This run uses the ASAP7 PDK with modified .lib files. The gates' delay, capacitance and power values were changed, so the results differ from those of the original ASAP7. The other PDK files (.lef, .gds, wire RC) are unchanged.

--- config.mk ---
export PLATFORM = asap7
export DESIGN_NAME = ps2_scan_rx
export DESIGN_NICKNAME = d
export VERILOG_FILES = /design/src/rtl/ps2_scan_rx.sv
export SDC_FILE = /design/constraint.sdc
export NUM_CORES = 1
export LEC_CHECK = 0
export ABC_AREA = 1
export BUFFER_PORTS_ARGS = -buffer_cell BUFx2_ASAP7_75t_R
export CAP_MARGIN = 20
export CORE_MARGIN = 0.5
export CORE_UTILIZATION = 35
export CORNER = TC
export CTS_CLUSTER_DIAMETER = 15
export CTS_CLUSTER_SIZE = 10
export DETAILED_ROUTE_END_ITERATION = 10
export SLEW_MARGIN = 20
export SYNTH_ARGS = -nofsm -noshare
export SYNTH_HDL_FRONTEND = slang
export SYNTH_SLANG_ARGS = --single-unit
export TC_NLDM_LIB_FILES = /design/modified/asap7sc7p5t_AO_RVT_TT_nldm_211120.lib /design/modified/asap7sc7p5t_INVBUF_RVT_TT_nldm_220122.lib /design/modified/asap7sc7p5t_OA_RVT_TT_nldm_211120.lib /design/modified/asap7sc7p5t_SIMPLE_RVT_TT_nldm_211120.lib /design/modified/asap7sc7p5t_SEQ_RVT_TT_nldm_220123.lib
--- constraint.sdc ---
# times in ps, capacitances in fF
create_clock -name clk -period 690 [get_ports clk]
set_clock_uncertainty 15 [all_clocks]
set_input_delay 69 -clock clk [delete_from_list [all_inputs] [get_ports clk]]
set_output_delay 69 -clock clk [all_outputs]
set_load 1 [all_outputs]
--- src/rtl/ps2_scan_rx.sv ---
// PS/2 keyboard receiver: synchronised and glitch-filtered pins, 11-bit framing,
// E0/F0 prefix folding, and a show-ahead FIFO of tagged scan codes.
module ps2_scan_rx #(
  parameter int FILTER_LEN  = 8,
  parameter int TIMEOUT_CYC = 5000,
  parameter int FIFO_DEPTH  = 4,
  parameter bit PARITY_EN   = 1'b1
) (
  input  logic       clk,
  input  logic       rst_n,
  input  logic       ps2_clk,
  input  logic       ps2_data,
  output logic       code_valid,
  input  logic       code_ready,
  output logic [7:0] code_byte,
  output logic       code_ext,
  output logic       code_break,
  output logic       err_parity,
  output logic       err_frame,
  output logic       overflow
);
  localparam int FCW = (FILTER_LEN > 2) ? $clog2(FILTER_LEN) : 1;
  localparam int TW  = $clog2(TIMEOUT_CYC + 1);
  localparam int AW  = $clog2(FIFO_DEPTH);

  typedef enum logic [1:0] {IDLE, DATA, PARITY, STOP} state_t;

  state_t           state, nxt;
  logic             clk_s1, clk_s2, dat_s1, dat_s2;
  logic [FCW-1:0]   fcnt;
  logic             filt, filt_d, fall;
  logic [TW-1:0]    tcnt;
  logic             timeout;
  logic [2:0]       bit_cnt;
  logic [7:0]       sh;
  logic             par, ext, brk;
  logic             stop_fall, bad_stop, bad_par, acc, wr;
  logic [AW:0]      wptr, rptr;
  logic [9:0]       mem [FIFO_DEPTH];
  logic             empty, full, pop, push;

  // Idle-high synchronisers so a reset never fabricates a falling edge
  always_ff @(posedge clk or negedge rst_n) begin
    if (!rst_n) begin
      {clk_s1, clk_s2, dat_s1, dat_s2} <= 4'b1111;
    end else begin
      clk_s1 <= ps2_clk;
      clk_s2 <= clk_s1;
      dat_s1 <= ps2_data;
      dat_s2 <= dat_s1;
    end
  end

  always_ff @(posedge clk or negedge rst_n) begin
    if (!rst_n) begin
      fcnt   <= '0;
      filt   <= 1'b1;
      filt_d <= 1'b1;
    end else begin
      filt_d <= filt;
      if (clk_s2 != filt) begin
        if (fcnt == FCW'(FILTER_LEN - 1)) begin
          filt <= clk_s2;
          fcnt <= '0;
        end else begin
          fcnt <= fcnt + 1'b1;
        end
      end else begin
        fcnt <= '0;
      end
    end
  end

  assign fall    = filt_d & ~filt;
  assign timeout = (state != IDLE) && !fall && (tcnt == TW'(TIMEOUT_CYC - 1));

  // FSM: state register
  always_ff @(posedge clk or negedge rst_n) begin
    if (!rst_n) state <= IDLE;
    else        state <= nxt;
  end

  // FSM: next state
  always_comb begin
    nxt = state;
    if (timeout) begin
      nxt = IDLE;
    end else if (fall) begin
      unique case (state)
        IDLE:    if (!dat_s2) nxt = DATA;
        DATA:    if (bit_cnt == 3'd7) nxt = PARITY;
        PARITY:  nxt = STOP;
        STOP:    nxt = IDLE;
        default: nxt = IDLE;
      endcase
    end
  end

  // FSM: frame evaluation outputs
  always_comb begin
    stop_fall  = (state == STOP) && fall;
    bad_stop   = stop_fall && !dat_s2;
    bad_par    = stop_fall && dat_s2 && PARITY_EN && !(^{sh, par});
    acc        = stop_fall && dat_s2 && !bad_par;
    wr         = acc && (sh != 8'hE0) && (sh != 8'hF0);
    err_frame  = bad_stop || timeout;
    err_parity = bad_par;
    overflow   = wr && full && !pop;
  end

  always_ff @(posedge clk or negedge rst_n) begin
    if (!rst_n) begin
      bit_cnt <= '0;
      sh      <= '0;
      par     <= 1'b0;
      tcnt    <= '0;
      ext     <= 1'b0;
      brk     <= 1'b0;
    end else begin
      if (state == IDLE || fall) tcnt <= '0;
      else if (!timeout)         tcnt <= tcnt + 1'b1;

      if (fall) begin
        if (state == IDLE) bit_cnt <= '0;
        if (state == DATA) begin
          sh      <= {dat_s2, sh[7:1]};
          bit_cnt <= bit_cnt + 1'b1;
        end
        if (state == PARITY) par <= dat_s2;
      end

      // Prefixes accumulate until a final byte or any abort consumes them
      if (timeout || bad_stop || bad_par) begin
        ext <= 1'b0;
        brk <= 1'b0;
      end else if (acc) begin
        if (sh == 8'hE0)      ext <= 1'b1;
        else if (sh == 8'hF0) brk <= 1'b1;
        else begin
          ext <= 1'b0;
          brk <= 1'b0;
        end
      end
    end
  end

  assign empty = (wptr == rptr);
  assign full  = (wptr[AW] != rptr[AW]) && (wptr[AW-1:0] == rptr[AW-1:0]);
  assign pop   = !empty && code_ready;
  assign push  = wr && (!full || pop);

  always_ff @(posedge clk or negedge rst_n) begin
    if (!rst_n) begin
      wptr <= '0;
      rptr <= '0;
      for (int i = 0; i < FIFO_DEPTH; i++) mem[i] <= '0;
    end else begin
      if (push) begin
        mem[wptr[AW-1:0]] <= {brk, ext, sh};
        wptr              <= wptr + 1'b1;
      end
      if (pop) rptr <= rptr + 1'b1;
    end
  end

  assign code_valid                       = !empty;
  assign {code_break, code_ext, code_byte} = mem[rptr[AW-1:0]];
endmodule

--- asap7_excerpts/config.mk ---
# Excerpt of asap7/config.mk
# A value set with ?= is a default, which the design's own settings replace.
export DONT_USE_CELLS          = *x1p*_ASAP7* *xp*_ASAP7*
export DONT_USE_CELLS          += SDF* ICG*
export IO_PLACER_H             ?= M4
export IO_PLACER_V             ?= M5
export MIN_ROUTING_LAYER       ?= M2
export MIN_CLK_ROUTING_LAYER   ?= M4
export MAX_ROUTING_LAYER       ?= M7
--- asap7_excerpts/tech.lef ---
# Excerpt of asap7/lef/asap7_tech_1x_201209.lef
LAYER M2
  TYPE ROUTING ;
  DIRECTION HORIZONTAL ;
  WIDTH 0.018 ;
  PITCH 0.045 0.036 ;
END M2
LAYER M3
  TYPE ROUTING ;
  DIRECTION VERTICAL ;
  PITCH 0.036 ;
  WIDTH 0.018 ;
END M3
LAYER M4
  TYPE ROUTING ;
  DIRECTION HORIZONTAL ;
  PITCH 0.048 ;
  WIDTH 0.024 ;
END M4
LAYER M5
  TYPE ROUTING ;
  DIRECTION VERTICAL ;
  PITCH 0.048 ;
  WIDTH 0.024 ;
END M5
LAYER M6
  TYPE ROUTING ;
  DIRECTION HORIZONTAL ;
  PITCH 0.064 ;
  WIDTH 0.032 ;
END M6
LAYER M7
  TYPE ROUTING ;
  DIRECTION VERTICAL ;
  PITCH 0.064 ;
  WIDTH 0.032 ;
  TYPE ROUTING ;
  DIRECTION VERTICAL ;
END M7
# Excerpt of asap7/lef/asap7sc7p5t_28_R_1x_220121a.lef
SITE asap7sc7p5t
  CLASS CORE ;
  SIZE 0.054 BY 0.270 ;
END asap7sc7p5t
--- asap7_excerpts/setRC.tcl ---
# Excerpt of asap7/setRC.tcl
# Resistance in kohm and capacitance in fF, per um of wire. Final timing uses extracted values instead.
set_layer_rc -layer M2 -resistance 4.62311E-02 -capacitance 1.84542E-01
set_layer_rc -layer M3 -resistance 3.63251E-02 -capacitance 1.53955E-01
set_layer_rc -layer M4 -resistance 2.03083E-02 -capacitance 1.89434E-01
set_layer_rc -layer M5 -resistance 1.93005E-02 -capacitance 1.71593E-01
set_layer_rc -layer M6 -resistance 1.18619E-02 -capacitance 1.76146E-01
set_layer_rc -layer M7 -resistance 1.25311E-02 -capacitance 1.47030E-01
set_wire_rc -signal -resistance 3.23151E-02 -capacitance 1.73323E-01
set_wire_rc -clock -resistance 5.13971E-02 -capacitance 1.44549E-01
--- asap7_excerpts/modified/cells.lib ---
/* Modified .lib (not the original ASAP7 values) */
/* Excerpt of the modified library that the flow read. It holds, for a selection of cell families,
   the type with the most total area after synthesis of run 1. Some cells of the worst setup path
   after synthesis of run 1 are included. Delay tables are given for some arcs of that path, cut to
   the rows and columns near its slews and loads. Of an arc's conditions, only those that set its
   delay on the path are kept. Further tables are examples, with their first few index points only.
   Units and nominal conditions, the same in each file, are given once. Everything else is left out.
   */
/* /design/modified/asap7sc7p5t_AO_RVT_TT_nldm_211120.lib (modified) */
library (asap7sc7p5t_AO_RVT_TT_nldm_211120) {
  delay_model : table_lookup;
  capacitive_load_unit (1,ff);
  leakage_power_unit : "1pW";
  time_unit : "1ps";
  voltage_unit : "1V";
  input_threshold_pct_fall : 50;
  input_threshold_pct_rise : 50;
  nom_voltage : 0.7;
  output_threshold_pct_fall : 50;
  output_threshold_pct_rise : 50;
  slew_lower_threshold_pct_fall : 10;
  slew_lower_threshold_pct_rise : 10;
  slew_upper_threshold_pct_fall : 90;
  slew_upper_threshold_pct_rise : 90;
  lu_table_template (delay_template_7x7_x1) {
    variable_1 : input_net_transition;
    variable_2 : total_output_net_capacitance;
  }
  power_lut_template (power_template_7x7_x1) {
    variable_1 : input_transition_time;
    variable_2 : total_output_net_capacitance;
  }
  cell (AOI21x1_ASAP7_75t_R) {
    area : 0.11664;
    leakage_power () {
      value : 92.6801;
    }
    pin (Y) {
      direction : output;
      function : "(!A1 * !B) + (!A2 * !B)";
      timing () {
        related_pin : "A1";
        timing_sense : negative_unate;
        timing_type : combinational;
        cell_rise (delay_template_7x7_x1) {
          index_1 ("5, 10");
          index_2 ("0.36, 0.72");
          values ( \
            "5.67455, 6.73577", \
            "6.54072, 7.59186" \
          );
        }
      }
      internal_power () {
        related_pin : "B";
        when : "(!A1 * !A2)";
        rise_power (power_template_7x7_x1) {
          index_1 ("5, 10, 20");
          index_2 ("0.36, 0.72");
          values ( \
            "0.279023, 0.283364", \
            "0.272703, 0.278103", \
            "0.272415, 0.272348" \
          );
        }
      }
    }
    pin (A1) {
      direction : input;
      capacitance : 1.06802;
      rise_capacitance : 1.05488;
      fall_capacitance : 1.06802;
    }
    pin (A2) {
      direction : input;
      capacitance : 0.924757;
      rise_capacitance : 0.924757;
      fall_capacitance : 0.923966;
    }
    pin (B) {
      direction : input;
      capacitance : 1.089;
      rise_capacitance : 1.089;
      fall_capacitance : 1.0871;
    }
  }
}
/* /design/modified/asap7sc7p5t_INVBUF_RVT_TT_nldm_220122.lib (modified) */
library (asap7sc7p5t_INVBUF_RVT_TT_nldm_211120) {
  lu_table_template (delay_template_7x7_x1) {
    variable_1 : input_net_transition;
    variable_2 : total_output_net_capacitance;
  }
  cell (BUFx6f_ASAP7_75t_R) {
    area : 0.1458;
    leakage_power () {
      value : 180.08;
    }
    pin (Y) {
      direction : output;
      function : "A";
      timing () {
        related_pin : "A";
        timing_sense : positive_unate;
        timing_type : combinational;
        cell_fall (delay_template_7x7_x1) {
          index_1 ("10, 20, 40");
          index_2 ("5.76, 11.52");
          values ( \
            "17.9426, 21.3332", \
            "21.131, 24.522", \
            "26.6421, 30.1509" \
          );
        }
      }
    }
    pin (A) {
      direction : input;
      capacitance : 1.6359;
      rise_capacitance : 1.6343;
      fall_capacitance : 1.6359;
    }
  }
  cell (INVx1_ASAP7_75t_R) {
    area : 0.04374;
    leakage_power () {
      value : 26.091;
    }
    pin (Y) {
      direction : output;
      function : "!A";
      timing () {
        related_pin : "A";
        timing_sense : negative_unate;
        timing_type : combinational;
        cell_rise (delay_template_7x7_x1) {
          index_1 ("5, 10, 20");
          index_2 ("0.72, 1.44");
          values ( \
            "8.35765, 11.9079", \
            "10.5262, 14.0552", \
            "14.0278, 18.475" \
          );
        }
      }
    }
    pin (A) {
      direction : input;
      capacitance : 0.781109;
      rise_capacitance : 0.781109;
      fall_capacitance : 0.780755;
    }
  }
}
/* /design/modified/asap7sc7p5t_OA_RVT_TT_nldm_211120.lib (modified) */
library (asap7sc7p5t_OA_RVT_TT_nldm_211120) {
  lu_table_template (delay_template_7x7_x1) {
    variable_1 : input_net_transition;
    variable_2 : total_output_net_capacitance;
  }
  cell (OA21x2_ASAP7_75t_R) {
    area : 0.10206;
    leakage_power () {
      value : 147.592;
    }
    pin (Y) {
      direction : output;
      function : "(A1 * B) + (A2 * B)";
      timing () {
        related_pin : "A1";
        timing_sense : positive_unate;
        timing_type : combinational;
        cell_rise (delay_template_7x7_x1) {
          index_1 ("5, 10, 20");
          index_2 ("1.44, 2.88, 5.76");
          values ( \
            "26.0833, 30.6437, 38.5592", \
            "27.964, 32.5214, 40.427", \
            "32.0575, 36.5457, 44.4652" \
          );
        }
      }
    }
    pin (A1) {
      direction : input;
      capacitance : 0.721089;
      rise_capacitance : 0.711288;
      fall_capacitance : 0.721089;
    }
    pin (A2) {
      direction : input;
      capacitance : 0.760358;
      rise_capacitance : 0.759101;
      fall_capacitance : 0.760358;
    }
    pin (B) {
      direction : input;
      capacitance : 0.74445;
      rise_capacitance : 0.74445;
      fall_capacitance : 0.734644;
    }
  }
}
/* /design/modified/asap7sc7p5t_SIMPLE_RVT_TT_nldm_211120.lib (modified) */
library (asap7sc7p5t_SIMPLE_RVT_TT_nldm_211120) {
  lu_table_template (delay_template_7x7_x1) {
    variable_1 : input_net_transition;
    variable_2 : total_output_net_capacitance;
  }
  power_lut_template (power_template_7x7_x1) {
    variable_1 : input_transition_time;
    variable_2 : total_output_net_capacitance;
  }
  cell (AND2x2_ASAP7_75t_R) {
    area : 0.08748;
    leakage_power () {
      value : 115.335;
    }
    pin (Y) {
      direction : output;
      function : "(A * B)";
      timing () {
        related_pin : "B";
        timing_sense : positive_unate;
        timing_type : combinational;
        cell_rise (delay_template_7x7_x1) {
          index_1 ("20, 40");
          index_2 ("1.44, 2.88");
          values ( \
            "25.5355, 29.329", \
            "30.9367, 34.823" \
          );
        }
      }
    }
    pin (A) {
      direction : input;
      capacitance : 0.628324;
      rise_capacitance : 0.628324;
      fall_capacitance : 0.611134;
    }
    pin (B) {
      direction : input;
      capacitance : 0.684219;
      rise_capacitance : 0.683832;
      fall_capacitance : 0.684219;
    }
  }
  cell (NAND2x1_ASAP7_75t_R) {
    area : 0.08748;
    leakage_power () {
      value : 40.1436;
    }
    pin (Y) {
      direction : output;
      function : "(!A) + (!B)";
      timing () {
        related_pin : "A";
        timing_sense : negative_unate;
        timing_type : combinational;
        cell_rise (delay_template_7x7_x1) {
          index_1 ("5, 10, 20");
          index_2 ("0.72, 1.44");
          values ( \
            "12.4525, 16.0096", \
            "14.511, 18.1848", \
            "18.9008, 22.5054" \
          );
        }
      }
    }
    pin (A) {
      direction : input;
      capacitance : 1.30704;
      rise_capacitance : 1.30704;
      fall_capacitance : 1.25924;
    }
    pin (B) {
      direction : input;
      capacitance : 1.30724;
      rise_capacitance : 1.30527;
      fall_capacitance : 1.30724;
    }
  }
  cell (NOR2x1_ASAP7_75t_R) {
    area : 0.08748;
    leakage_power () {
      value : 62.3677;
    }
    pin (Y) {
      direction : output;
      function : "(!A * !B)";
      timing () {
        related_pin : "A";
        timing_sense : negative_unate;
        timing_type : combinational;
        cell_rise (delay_template_7x7_x1) {
          index_1 ("5, 10, 20");
          index_2 ("1.44, 2.88, 5.76");
          values ( \
            "8.03836, 11.7142, 19.012", \
            "9.05307, 12.7481, 20.0593", \
            "10.8528, 14.5676, 21.8972" \
          );
        }
      }
      internal_power () {
        related_pin : "B";
        rise_power (power_template_7x7_x1) {
          index_1 ("5, 10, 20");
          index_2 ("0.72, 1.44, 2.88");
          values ( \
            "0.257732, 0.262783, 0.266412", \
            "0.24956, 0.257333, 0.259489", \
            "0.24395, 0.248091, 0.252693" \
          );
        }
      }
    }
    pin (A) {
      direction : input;
      capacitance : 1.12152;
      rise_capacitance : 1.07939;
      fall_capacitance : 1.12152;
    }
    pin (B) {
      direction : input;
      capacitance : 1.13924;
      rise_capacitance : 1.13924;
      fall_capacitance : 1.13648;
    }
  }
  cell (TIEHIx1_ASAP7_75t_R) {
    area : 0.04374;
    leakage_power () {
      value : 0.447185;
    }
    pin (H) {
      direction : output;
      function : "1";
    }
  }
  cell (XOR2x1_ASAP7_75t_R) {
    area : 0.17496;
    pin (Y) {
      direction : output;
      function : "(A * !B) + (!A * B)";
      timing () {
        related_pin : "A";
        timing_sense : positive_unate;
        timing_type : combinational;
        when : "!B";
        cell_fall (delay_template_7x7_x1) {
          index_1 ("10, 20, 40");
          index_2 ("1.44, 2.88");
          values ( \
            "21.6272, 24.4065", \
            "23.7578, 26.5257", \
            "27.6309, 30.4541" \
          );
        }
      }
    }
    pin (A) {
      direction : input;
      capacitance : 1.33672;
      rise_capacitance : 1.33672;
      fall_capacitance : 1.32245;
    }
    pin (B) {
      direction : input;
      capacitance : 1.33987;
      rise_capacitance : 1.33987;
      fall_capacitance : 1.3031;
    }
  }
  cell (XOR2x2_ASAP7_75t_R) {
    area : 0.16038;
    leakage_power () {
      value : 143.577;
    }
    pin (Y) {
      direction : output;
      function : "(A * !B) + (!A * B)";
    }
    pin (A) {
      direction : input;
      capacitance : 0.810337;
      rise_capacitance : 0.738449;
      fall_capacitance : 0.810337;
    }
    pin (B) {
      direction : input;
      capacitance : 0.855387;
      rise_capacitance : 0.855387;
      fall_capacitance : 0.848617;
    }
  }
}
/* /design/modified/asap7sc7p5t_SEQ_RVT_TT_nldm_220123.lib (modified) */
library (asap7sc7p5t_SEQ_RVT_TT_nldm_220123) {
  lu_table_template (delay_template_7x7) {
    variable_1 : input_net_transition;
    variable_2 : total_output_net_capacitance;
  }
  power_lut_template (passive_power_template_7x1) {
    variable_1 : input_transition_time;
  }
  cell (DFFASRHQNx1_ASAP7_75t_R) {
    area : 0.37908;
    leakage_power () {
      value : 132.735;
    }
    pin (QN) {
      direction : output;
      function : "IQN";
      timing () {
        related_pin : "CLK";
        timing_sense : non_unate;
        timing_type : rising_edge;
        cell_fall (delay_template_7x7) {
          index_1 ("5, 10, 20");
          index_2 ("0.72, 1.44, 2.88");
          values ( \
            "40.2836, 44.7624, 51.7564", \
            "41.6014, 46.0906, 53.088", \
            "44.1866, 48.677, 55.6758" \
          );
        }
      }
    }
    pin (CLK) {
      direction : input;
      capacitance : 0.587882;
      rise_capacitance : 0.587882;
      fall_capacitance : 0.585592;
      internal_power () {
        when : "(!D * !RESETN * !SETN * !QN)";
        rise_power (passive_power_template_7x1) {
          index_1 ("5, 10");
          values ( \
            "0.424552, 0.419932" \
          );
        }
      }
    }
    pin (D) {
      direction : input;
      capacitance : 0.713332;
      rise_capacitance : 0.713332;
      fall_capacitance : 0.709619;
    }
    pin (RESETN) {
      direction : input;
      capacitance : 0.939533;
      rise_capacitance : 0.939533;
      fall_capacitance : 0.936401;
    }
    pin (SETN) {
      direction : input;
      capacitance : 1.3709;
      rise_capacitance : 1.36809;
      fall_capacitance : 1.3709;
    }
    ff (IQN,IQNN) {
      clear : "!SETN";
      clocked_on : "CLK";
      next_state : "!D";
      preset : "!RESETN";
    }
  }
}
The following results are with the modified .lib, not the original.
* Word-level counts from Yosys, hierarchy flattened
Index checks and enable logic that the tools add are counted.
** Storage, ports and cells
- Bits in registers :: 84
- Latch bits :: 0
- Memory bits (writable) :: 0
- Memory bits (read-only) :: 0
- Bits of input ports :: 5
- Output and inout bits :: 14
- Word-level logic and storage cells :: 115
- Memories :: 0
** Cells by class
- Add/sub/neg operators :: 5
- $mul :: 0
- Div/mod/pow operators :: 0
- Order comparisons :: 3
- Eq/ne operators :: 19
- Shifts and indexed selects :: 0
- Muxes and demuxes :: 25
- Bitwise logic cells :: 4
- Reductions and logical operators :: 39
** Operators by type and width (count)
- 40-bit bitwise mux :: 1
- 10-bit 2-to-1 mux :: 3
- 13-bit 2-to-1 mux :: 2
- 10-bit binary-select mux with 2-bit select :: 1
- 10-bit demux with 2-bit select :: 1
- 8-bit equality test (second input constant) :: 2
- 8-bit != test (second input constant) :: 2
- 1-bit logical AND :: 15
- 13-bit by 1-bit adder with 13-bit output (second input constant) :: 1
- 13-bit equality test (second input constant) :: 1
- 3-bit by 1-bit adder with 3-bit output (second input constant) :: 4
- 3-bit 2-to-1 mux :: 4
- 2-bit AND reduction :: 6
- 3-bit != test (second input constant) :: 3
- 9-bit XOR reduction :: 1
- 1-bit 2-to-1 mux :: 8
- 2-bit 2-to-1 mux :: 4
- 2-bit one-hot mux with 4 select lines :: 1
- 2-bit nonzero test :: 4
- 1-bit logical NOT :: 7
- 3-bit equality test (second input constant) :: 2
- 3-bit greater-or-equal comparator (second input constant) :: 2
- 2-bit NOT with 3-bit output :: 2
- 2-bit equality test (second input constant) :: 2
- other kinds (12) :: 16

* Depth between registers and ports, before layout
Gate-level depths: netlist of run 1.
- Depth after elaboration :: 11
- Depth in mapped cells :: 12
- Depth with buffers taken out :: 11

* Least setup slack after synthesis of run 1
OpenSTA, ideal clock, no wires.
- Kind :: register to output
- Start :: register sh[6]
- End :: output err_parity
- Data arrival time :: 196.6 ps
- Data required time :: 606.0 ps
- Path slack :: 409.4 ps
- Cell stages (with the launch flop) :: 8
- Buffers on the path :: 1
- Cells stage by stage :: DFFASRHQNx1 > BUFx6f > XOR2x2 > XOR2x1 > NOR2x1 > NOR2x1 > XOR2x2 > AND2x2
** Between the ends
- Longest elaborated chain between the ends :: 3
** RTL lines
- from (decl) :: line 35 : logic [7:0] sh;
- from (signal assigned) :: line 126 : sh <= {dat_s2, sh[7:1]};
- 9-bit XOR reduction :: line 103 : bad_par = stop_fall && dat_s2 && PARITY_EN && !(^{sh, par});
- 1-bit logical NOT :: line 103
- 1-bit logical AND :: line 103
- to (decl) :: line 18 : output logic err_parity,
Every way passes these cells.

* Worst setup path in the final report of run 1
- Start :: register rptr[0]
- End :: output code_byte[3]
** Between the ends
- Longest elaborated chain between the ends :: 4
** RTL lines
- from (decl) :: line 38 : logic [AW:0] wptr, rptr;
- from (signal assigned) :: line 162 : if (pop) rptr <= rptr + 1'b1;
- 2-bit NOT with 3-bit output (implied by the code) :: line 167 : assign {code_break, code_ext, code_byte} = mem[rptr[AW-1:0]];
- 10-bit binary-select mux with 2-bit select :: line 167
- 10-bit 2-to-1 mux (implied by the code) (2 in a row) :: line 167
- to (decl) :: line 15 : output logic [7:0] code_byte,
Every way passes these cells. The select of a mux whose other input is x is not followed.

* Cells and area after synthesis of run 1, for the excerpt's cell types
** Instances and area
- DFFASRHQNx1 :: count 84, total area 31.843 um^2
- AOI21x1 :: count 79, total area 9.215 um^2
- NOR2x1 :: count 47, total area 4.112 um^2
- INVx1 :: count 89, total area 3.893 um^2
- OA21x2 :: count 27, total area 2.756 um^2
- XOR2x2 :: count 16, total area 2.566 um^2
- AND2x2 :: count 14, total area 1.225 um^2
- BUFx6f :: count 8, total area 1.166 um^2
- NAND2x1 :: count 7, total area 0.612 um^2
- XOR2x1 :: count 2, total area 0.350 um^2
- TIEHIx1 :: count 1, total area 0.044 um^2
- other types (22) :: count 108, total area 12.320 um^2
- total :: count 482, total area 70.101 um^2

* Worst setup path after synthesis of run 1, arc by arc
OpenSTA, ideal clock, no wires.
** Launch
- Kind :: register to output
- Clock arrival at the launching flip-flop :: 0.0 ps
** Arc by arc
- DFFASRHQNx1 :: pins CLK to QN, edge in and out rise to fall, slew at the input 0.0 ps, load capacitance 1.64 fF, arc delay 44.4 ps, output arrival 44.4 ps
- BUFx6f :: pins A to Y, edge in and out fall to fall, slew at the input 22.5 ps, load capacitance 8.07 fF, arc delay 23.2 ps, output arrival 67.6 ps
- XOR2x2 :: pins B to Y, edge in and out fall to fall, slew at the input 12.7 ps, load capacitance 2.44 fF, arc delay 25.6 ps, output arrival 93.2 ps
- XOR2x1 :: pins A to Y, edge in and out fall to fall, slew at the input 12.7 ps, load capacitance 2.26 fF, arc delay 23.8 ps, output arrival 117.0 ps
- NOR2x1 :: pins A to Y, edge in and out fall to rise, slew at the input 16.9 ps, load capacitance 2.61 fF, arc delay 13.3 ps, output arrival 130.3 ps
- NOR2x1 :: pins B to Y, edge in and out rise to fall, slew at the input 18.2 ps, load capacitance 0.81 fF, arc delay 7.5 ps, output arrival 137.8 ps
- XOR2x2 :: pins A to Y, edge in and out fall to rise, slew at the input 8.4 ps, load capacitance 4.59 fF, arc delay 34.0 ps, output arrival 171.8 ps
- AND2x2 :: pins B to Y, edge in and out rise to rise, slew at the input 21.6 ps, load capacitance 1.00 fF, arc delay 24.8 ps, output arrival 196.6 ps
** At the end point
- Data arrival time :: 196.6 ps
- Data required time :: 606.0 ps
- Path slack :: 409.4 ps

The following results are with the modified .lib, not the original.
==> summary.md, run 1 <==
| Metric | Value |
|---|---|
| Status | finished clean |
| Die X | ~15 microns |
| Final setup viols | 0 |
| Critical Path Max Stage Delay | about 96 ps |
| Max_slew headroom | about a third |
| Pwr per Cell Area | between 6000 and 7000 nW/um^2 |
| R2R Setup Slk | around 300 ps |
| Total negative slack | 0 ps |
| Die area | about 230 sq um |
| Max Buffers Root-to-Sink | 2 |
| Die height | 15.15 microns |
| Nets | slightly below 600 |
| WL per Instance | about 1.9 microns |
| Synth cell types | 33 |
| R2r startpoint | wptr[1] |
| Ant diodes | 0 |
| Iteration-0 DRC Markers | 82 |
| IO Count | 19 |
| Worst IR Drop VDD | roughly 0.0015 V |
| Number of max-cap violations | 0 |
| Detailed Place HPWL | 928.1 microns |
| Pins Over Slew Limit | 0 |
| Row cnt | 52 |
| Via count | between 4k and 5k |
| Worst-Margin Slew | ~210 ps |
| CP arrival | approximately 360 ps |
| Worst Hold Class | in -> async |
| Via density | about 6.5 |
| Remaining DRCs | 0 |
| CTS tree | built |
| Critical-path cell list | INVx1 -> OA21x2 -> AO221x1 -> BUFx2 |
| Crit-path max FO | 14 |
| Clock Latency Late Sink | roughly 64 ps |
| Pleak | ~33 nW |
| Fraction of layout instances using a drive strength above 1 | around 18% |
| Area growth, synth to finish | 10.44% |
| Syn avg cell area | between 0.1 and 0.15 sq um |
| Crit path time final | about 450 ps |
| Period utilisation layout | roughly 65% |
| RSZ-0062 raised after global routing | false |
| Pre-antenna DRT Iters | 3 |
| Critical path type | reg -> out |
| DRT Wirelength | around 1300 microns |
| Gp weighted congestion | between 0.5 and 0.6 |
| CTS buffer count | 9 |
| Fmax achieved | around 2.2 GHz |
| Largest net degree at the start of global routing | 49 |
| Reg-to-Reg End | wptr[2] |
| WP data required | 606 ps |
| H-tree depth | 3 |
| Post_cts resized | 0 |
| Grt total ovfl | 0 |
| Port bufs | 18 |
| Post-Syn Area | approximately 70 sq um |
| Seq/Total Area, Yosys | between 40 and 50% |
| Flops & latches, synth | 84 |
| YS warnings | 1 |
| CTS Sinks | 84 |
| Clock slew at reported path FFs | between 20 and 30 ps |
| FF-to-FF path depth | 7 |
| Clock Root Buffer | BUFx4 |
| GRT Total Usage | 7.291% |
| Initial Util | a little over a third |
| Final hold vios | 0 |
| Critical Path Slowest Stage Cell | INVx1 |
| Antenna viol nets, final | 0 |
| Mapped Cells | just under 500 |
| First-pass GRT wire length | roughly 2100 microns |
| Area of the core | 197.9 sq um |
| Critical Path Source Type | flop |
| Total power | 0.4855 mW |
| Vias in the first global route | approximately 4k |
| Critical Path Sink Type | output pin |
## where the power goes
part           total, mW  internal, mW  switching (mW)
sequential         0.208         0.183          0.0257
clock             0.0948        0.0356          0.0592
combinational      0.182        0.0909          0.0913
total              0.485         0.309           0.176
## critical path, delay by kind of cell, from the launching register on
kind | cells | cell delay, ps
flip-flops | 1 | 92
AO/OA/AOI/OAI | 2 | 87
buffers and inverters | 2 | 114
## layout by cell type (no fill, tap or decap), drive strengths merged, types with 3 or more instances in the layout
master and instances:
XNOR2 5, NOR2 48, AND2 14, AND4 4, BUF 32, AO221 10, AOI21 79, NAND2 7
XOR2 18, NOR3 11, AND3 14, TIEHI 84, INV 96, OA21 27, DFFASRHQN 84, AO22 3
AO21 31
## per-stage QoR
stage / cells / cell area (sq um) / util (%) / setup slack [ps] / hold WS [ps]
finish: 681 / 77.42 / 39.12 / 244.3 / 4.751
global route: 681 / 77.42 / 39.12 / 233.1 / 2.521
CTS: 681 / 77.42 / 39.12 / 251.7 / 4.421
detailed placement: 664 / 75.80 / 38.31 / 302.8 / 26.20
global placement: 664 / 75.80 / 38.31 / 307.1 / 25.72
floorplan: 565 / 73.73 / - / 409.4 / 25.24
## flip-flops by register name (all words and copies together) (netlist names), 2 cells and up
register  count
mem          40
rptr          3
fcnt          3
wptr          3
state         2
tcnt         13
sh            8
bit_cnt       3
## worst max path at each step
stage	depth (start not counted)	start	end	slack [ps]
after floorplan	7	sh[6]	err_parity	409
after global placement	7	wptr[1]	wptr[2]	307
after detailed placement	7	wptr[1]	mem[24]	303
after CTS	4	rptr[0]	code_byte[3]	252
after global routing	4	rptr[0]	code_byte[3]	233
final	4	rptr[0]	code_byte[3]	244
## cell type report
| type | count | area [sq um] |
|---|---|---|
| Tap cell | 104 | 3.033 |
| Multi-Input combinational cell | 281 | 31.71 |
| Timing Repair Buffer | 21 | 1.560 |
| Clock inverter | 4 | 0.3062 |
| Clock buffer | 11 | 1.166 |
| Inverter | 92 | 4.126 |
| Sequential cell | 84 | 31.84 |
| Fill cell | 962 | 120.5 |
| Tie cell | 84 | 3.674 |
## repair_timing
action                                 in CTS  in global routing
hold buffers                                2                  0
endpoints found under the hold margin       2                  0
setup buffers                               0                  0
## kinds of logic after synthesis
| family | count (synthesis) | share of synthesized area (%) |
|---|---|---|
| flops | 84 | 45.42 |
| other cells | 1 | 0.06240 |
| simple gates | 101 | 14.66 |
| xor+xnor | 23 | 5.324 |
| compound gates | 157 | 25.25 |
| buf+inv | 116 | 9.276 |
## cells in the mapped netlist (all sizes together)
master	count	area, sq um
INV	92	4.126
DFFASRHQN	84	31.84
AOI21	79	9.215
NOR2	48	4.257
AO21	31	2.712
OA21	27	2.756
BUF	24	2.377
XOR2	18	2.916
AND2	14	1.225
AND3	14	1.225
NOR3	11	2.158
AO221	10	1.458
NAND2	7	0.6124
XNOR2	5	0.8165
AND4	4	0.4082
AO22	3	0.3937
AND5	2	0.2333
AO32	2	0.2333
AO211	1	0.2333
AO31	1	0.2333
AOI221	1	0.2041
AOI22	1	0.1458
NAND3	1	0.1604
OAI21	1	0.1166
TIEHI	1	0.04374
## metal layers
layer / routed length, microns / global-route usage (%)
M4: 84 / 2.090
M7: 0 / 0
M2: 506 / 17.01
M3: 674 / 14.98
M5: 16 / 1.470
M6: 0 / 0
(Power assumes the default switching activity.)
==> run 2, diff against run 1 <==
clock period = 365 ps   (was 690 ps; I/O delays follow)
The following results are with the modified .lib, not the original.
==> run 2 against run 1 <==
Against the previous run: final area increased by 2.4%; count of clock-buffer cells in the layout unchanged; largest cell class unchanged; critical endpoint is now err_parity; core utilization increased by 0.96 points; via count increased by 3.0%.
==> summary.md, run 2 (same netlist as run 1, synthesis figures left out) <==
| Metric | Value |
|---|---|
| R2r startpoint | sh[5] |
| Die area | 229.6 sq um |
| R2R Setup Slk | roughly 54 ps |
| Biggest register | mem |
| CP endpoint | err_parity |
| Leading registers by flop count | mem: 40 flops, tcnt: 13 flops, sh: 8 flops |
| FF-to-FF path depth | 9 |
| Worst IR Drop VDD | around 0.0031 V |
| Critical path type | reg -> out |
| Final hold vios | 0 |
| CP arrival | approximately 300 ps |
| Pins Over Slew Limit | 0 |
| Antenna viol nets, final | 0 |
| Area growth, synth to finish | 13.14% |
| Via count | roughly 4.5k |
| Pre-antenna DRT Iters | 3 |
| Area of the core | a little under 200 sq um |
| Total negative slack | 0 ps |
| WL M4 | around 84 microns |
| Vias in the first global route | roughly 4.2k |
| Die height | about 15 microns |
| Gp weighted congestion | about 0.55 |
| CTS buffer count | 9 |
| Clock slew at reported path FFs | about 27 ps |
| Nets | 600 |
| Remaining DRCs | 0 |
| Fraction of layout instances using a drive strength above 1 | 21.40% |
| Row cnt | 52 |
| Worst-Margin Slew | ~100 ps |
| Hold WS | about 4.4 ps |
| Clock Root Buffer | BUFx4 |
| Reg-to-Reg End | mem[8] |
| Most frequent cells in the layout | INVx1 (88), DFFASRHQNx1 (84), TIEHIx1 (84) |
| Initial Util | roughly 35% |
| Number of max-cap violations | 0 |
| Max FFs per register | 40 |
| First-pass GRT wire length | about 2100 microns |
| Pleak | 34.01 nW |
| Largest net degree at the start of global routing | 40 |
| GRT Total Usage | ~7.3% |
| Dpl ws | 52.09 ps |
| Max_slew headroom | around two thirds |
| Period utilisation layout | a little over nine tenths |
| Final setup viols | 0 |
| H-tree depth | 3 |
| M2 WL | about 500 microns |
| IO Count | 19 |
| Critical Path Sink Type | output pin |
| Clock Latency Late Sink | between 60 and 70 ps |
| DRT Wirelength | 1294 microns |
| Iteration-0 DRC Markers | between 70 and 80 |
| Via density | roughly 6.5 |
| Max Buffers Root-to-Sink | 2 |
| Detailed Place HPWL | just over 900 microns |
| Crit-path max FO | 7 |
| Die X | 15.15 microns |
| Crit path time final | 350.5 ps |
| Most common cell after layout, fill and taps aside | INVx1 |
| Final setup margin | about 15 ps |
| WL per Instance | around 1.8 microns |
| Port bufs | 18 |
| Ant diodes | 0 |
| CTS Sinks | 84 |
| Critical Path Source Type | flop |
| CTS tree | built |
| Crit path from | sh[5] |
| Fmax achieved | 2.853 GHz |
| Wire length on M3 | ~680 microns |
| RSZ-0062 raised after global routing | false |
| Pwr per Cell Area | about 12000 nW/um^2 |
| WP data required | roughly 310 ps |
| Status | finished clean |
| Grt total ovfl | 0 |
| Worst Hold Class | in -> reg |
==> run 2: where the power goes <==
group	total [mW]	internal (mW)	switching (mW)
clock	0.182	0.0697	0.112
sequential	0.372	0.345	0.0267
combinational	0.378	0.182	0.196
==> run 2: timing repair <==
action,CTS,global route
endpoints found under the hold margin,18,0
setup buffers,0,4
gates resized for setup,1,0
hold buffers,9,0
setup endpoints to repair,10,1
==> run 2: worst min-delay path by stage <==
| stage | depth (start not counted) | to | startpoint |
|---|---|---|---|
| floorplan | 0 | clk_s1 | rst_n |
| global placement | 1 | dat_s2 | dat_s1 |
| detailed placement | 1 | dat_s2 | dat_s1 |
| CTS | 4 | rptr[0] | code_ready |
| global route | 4 | clk_s1 | ps2_clk |
| finish | 4 | rptr[0] | code_ready |
==> run 2: stage by stage <==
step | cells | instance area [sq um] | total power [mW] | utilization [%]
after global routing | 702 | 79.32 | 0.9646 | 40.08
after floorplan | 565 | 73.73 | 0.6885 | -
after global placement | 675 | 76.82 | 0.7516 | 38.82
after CTS | 698 | 78.97 | 0.9339 | 39.91
final | 702 | 79.32 | 0.9321 | 40.08
after detailed placement | 675 | 76.82 | 0.7550 | 38.82
==> run 2: worst max-delay path, stage by stage (launching register included) <==
cell	delay, ps
DFFASRHQNx1	72
XOR2x2	41
XOR2x1	24
NOR2x1	15
NOR2x1	9
XOR2x2	29
AND2x2	26
BUFx2	18
==> run 2: routing by layer <==
| layer | part of all wire [%] | vias to the layer above | track usage (%) |
|---|---|---|---|
| M6 | 0 | 0 | 0 |
| M7 | 0 | - | 0 |
| M4 | 6.5 | 23 | 2.228 |
| M5 | 1.2 | 0 | 1.291 |
| M2 | 40 | 2648 | 16.84 |
| M1 | - | 1692 | - |
| M3 | 52 | 180 | 15.27 |
==> run 2: final cells by class <==
cell class / instances / area, sq um
Sequential cell: 84 / 31.84
Timing Repair Buffer: 43 / 3.441
Fill cell: 961 / 118.6
Tap cell: 104 / 3.033
Clock inverter: 3 / 0.2770
Multi-Input combinational cell: 281 / 31.71
Clock buffer: 11 / 1.196
Inverter: 92 / 4.141
Tie cell: 84 / 3.674
==> run 3, diff against run 2 <==
MAX_ROUTING_LAYER = M5   (was not set)
The following results are with the modified .lib, not the original.
==> run 3 against run 2 <==
Against the previous run: routed wire length up 0.46%; core utilization down 0.074 points; sequential cell count unchanged; register-to-register slack about the same; sequential share of layout area up 0.074 points; critical path type unchanged; largest cell class unchanged; largest power group unchanged.
==> summary.md, run 3 (same netlist as run 1, synthesis figures left out) <==
| Metric | Value |
|---|---|
| Remaining DRCs | 0 |
| Critical Path Source Type | flop |
| Area of the core | between 150 and 200 sq um |
| Leading registers by flop count | mem: 40 flops, tcnt: 13 flops, sh: 8 flops |
| Final setup viols | 0 |
| DRT Wirelength | roughly 1300 microns |
| Crit path time final | roughly 350 ps |
| WL per Instance | 1.860 microns |
| RSZ-0062 raised after global routing | false |
| Via density | between 6 and 7 |
| Nets | a little under 600 |
| Crit-path max FO | 7 |
| IO Count | 19 |
| Gp weighted congestion | a little under 0.6 |
| CTS buffer count | 9 |
| Worst Hold Class | in -> async |
| First-pass GRT wire length | ~2100 microns |
| Ant diodes | 0 |
| Via count | between 4k and 5k |
| Clock Latency Late Sink | 63 ps |
| Final setup margin | about 16 ps |
| Antenna viol nets, final | 0 |
| Most frequent cells in the layout | INVx1 (88), DFFASRHQNx1 (84), TIEHIx1 (84) |
| GRT Total Usage | around a tenth |
| CTS Sinks | 84 |
| Clock slew at reported path FFs | 28 ps |
| Total negative slack | 0 ps |
| Fmax achieved | around 2.9 GHz |
| Critical path type | reg -> out |
| Max Buffers Root-to-Sink | 2 |
| Pwr per Cell Area | 11880 nW/um^2 |
| Worst-Margin Slew | just under 200 ps |
| Vias in the first global route | 4248 |
| Grt total ovfl | 0 |
| CP arrival | ~300 ps |
| Number of max-cap violations | 0 |
| Most common cell after layout, fill and taps aside | INVx1 |
| Detailed Place HPWL | between 900 and 1000 microns |
| Area growth, synth to finish | 12.94% |
| DP Area | 76.73 sq um |
| Largest net degree at the start of global routing | 46 |
| Biggest register | mem |
| H-tree depth | 3 |
| Cell area after layout | about 79 sq um |
| Max FFs per register | 40 |
| Fill count | around 960 |
| Fraction of layout instances using a drive strength above 1 | between 20% and 30% |
| Period utilisation layout | 95.59% |
| Hold WS | around 0.76 ps |
| Iteration-0 DRC Markers | about 110 |
| Critical Path Sink Type | output pin |
| Die area | between 200 and 250 sq um |
| Sequential Area | roughly 32 sq um |
| Pleak | 33.96 nW |
| CTS tree | built |
| Die height | roughly 15 microns |
| Max_slew headroom | approximately two fifths |
| Dpl ws | 52.88 ps |
| Total power | around 0.94 mW |
| Clock Root Buffer | BUFx4 |
| Area occupied by multi-input gates | between 30 and 40 sq um |
| Worst IR Drop VDD | approximately 0.0035 V |
| Row cnt | 52 |
| Port bufs | 18 |
| Pins Over Slew Limit | 0 |
| Pre-antenna DRT Iters | 4 |
| Status | finished clean |
| Die X | approximately 15 microns |
| WP data required | roughly 310 ps |
| Final hold vios | 0 |
| Initial Util | between 30% and 40% |
[run 3: what timing repair did]
action	4_1_cts	5_1_grt
hold buffers	7	0
endpoints found under the setup margin	10	1
resized for setup	1	0
setup buffers	0	4
hold endpoints to repair	33	0
cloned	0	0
[run 3: worst paths after layout]
| kind | start | to | slack, ps | cells after the start |
|---|---|---|---|---|
| worst min register to register | dat_s1 | dat_s2 | 26 | 1 |
| min in group clk | code_ready | rptr[0] | 5 | 4 |
| worst max register to register | sh[5] | wptr[1] | 53 | 7 |
| worst max-delay path | sh[5] | overflow | 16 | 6 |
| worst min-delay path | rst_n | wptr[1] | 0.8 | 2 |
| max in group asynchronous | rst_n | mem[39] | 224 | 3 |
[run 3: layout make-up]
type | count | area share [%]
tie cells | 84 | 4.641
multi-input cells | 281 | 40.06
repair buffers | 40 | 4.052
well taps | 104 | 3.831
inverters | 92 | 5.230
flip-flops and latches | 84 | 40.22
clock buffers | 11 | 1.639
clock inverters | 3 | 0.3315
[run 3: power by group]
group | total, mW | switching (mW) | internal, mW | leakage [nW]
Combinational | 0.377 | 0.196 | 0.182 | 27.1
Sequential | 0.372 | 0.0271 | 0.345 | 6.00
Clock | 0.191 | 0.114 | 0.0767 | 0.869
Total | 0.940 | 0.337 | 0.604 | 34.0
[run 3: layer usage]
metal  global-route usage (%)  up-vias  routed length, microns
M1                          -     1688                       -
M2                      15.97     2547                     513
M3                      16.07      166                     697
M4                      1.952       15                      74
M5                      1.380        0                      15
M6                          -        0                       0
M7                          -        -                       0
[run 3: critical path, stage by stage (launching register included)]
cell,delay (ps)
DFFASRHQNx1,71
INVx1,34
AND3x1,43
AO211x2,27
NOR3x1,14
AND2x2,25
BUFx2,18
[run 3: through the flow]
step                util [%]  cells
global placement       38.78    674
floorplan                  -    565
detailed placement     38.78    674
finish                 40.01    699
global route           40.01    699
CTS                    39.83    695
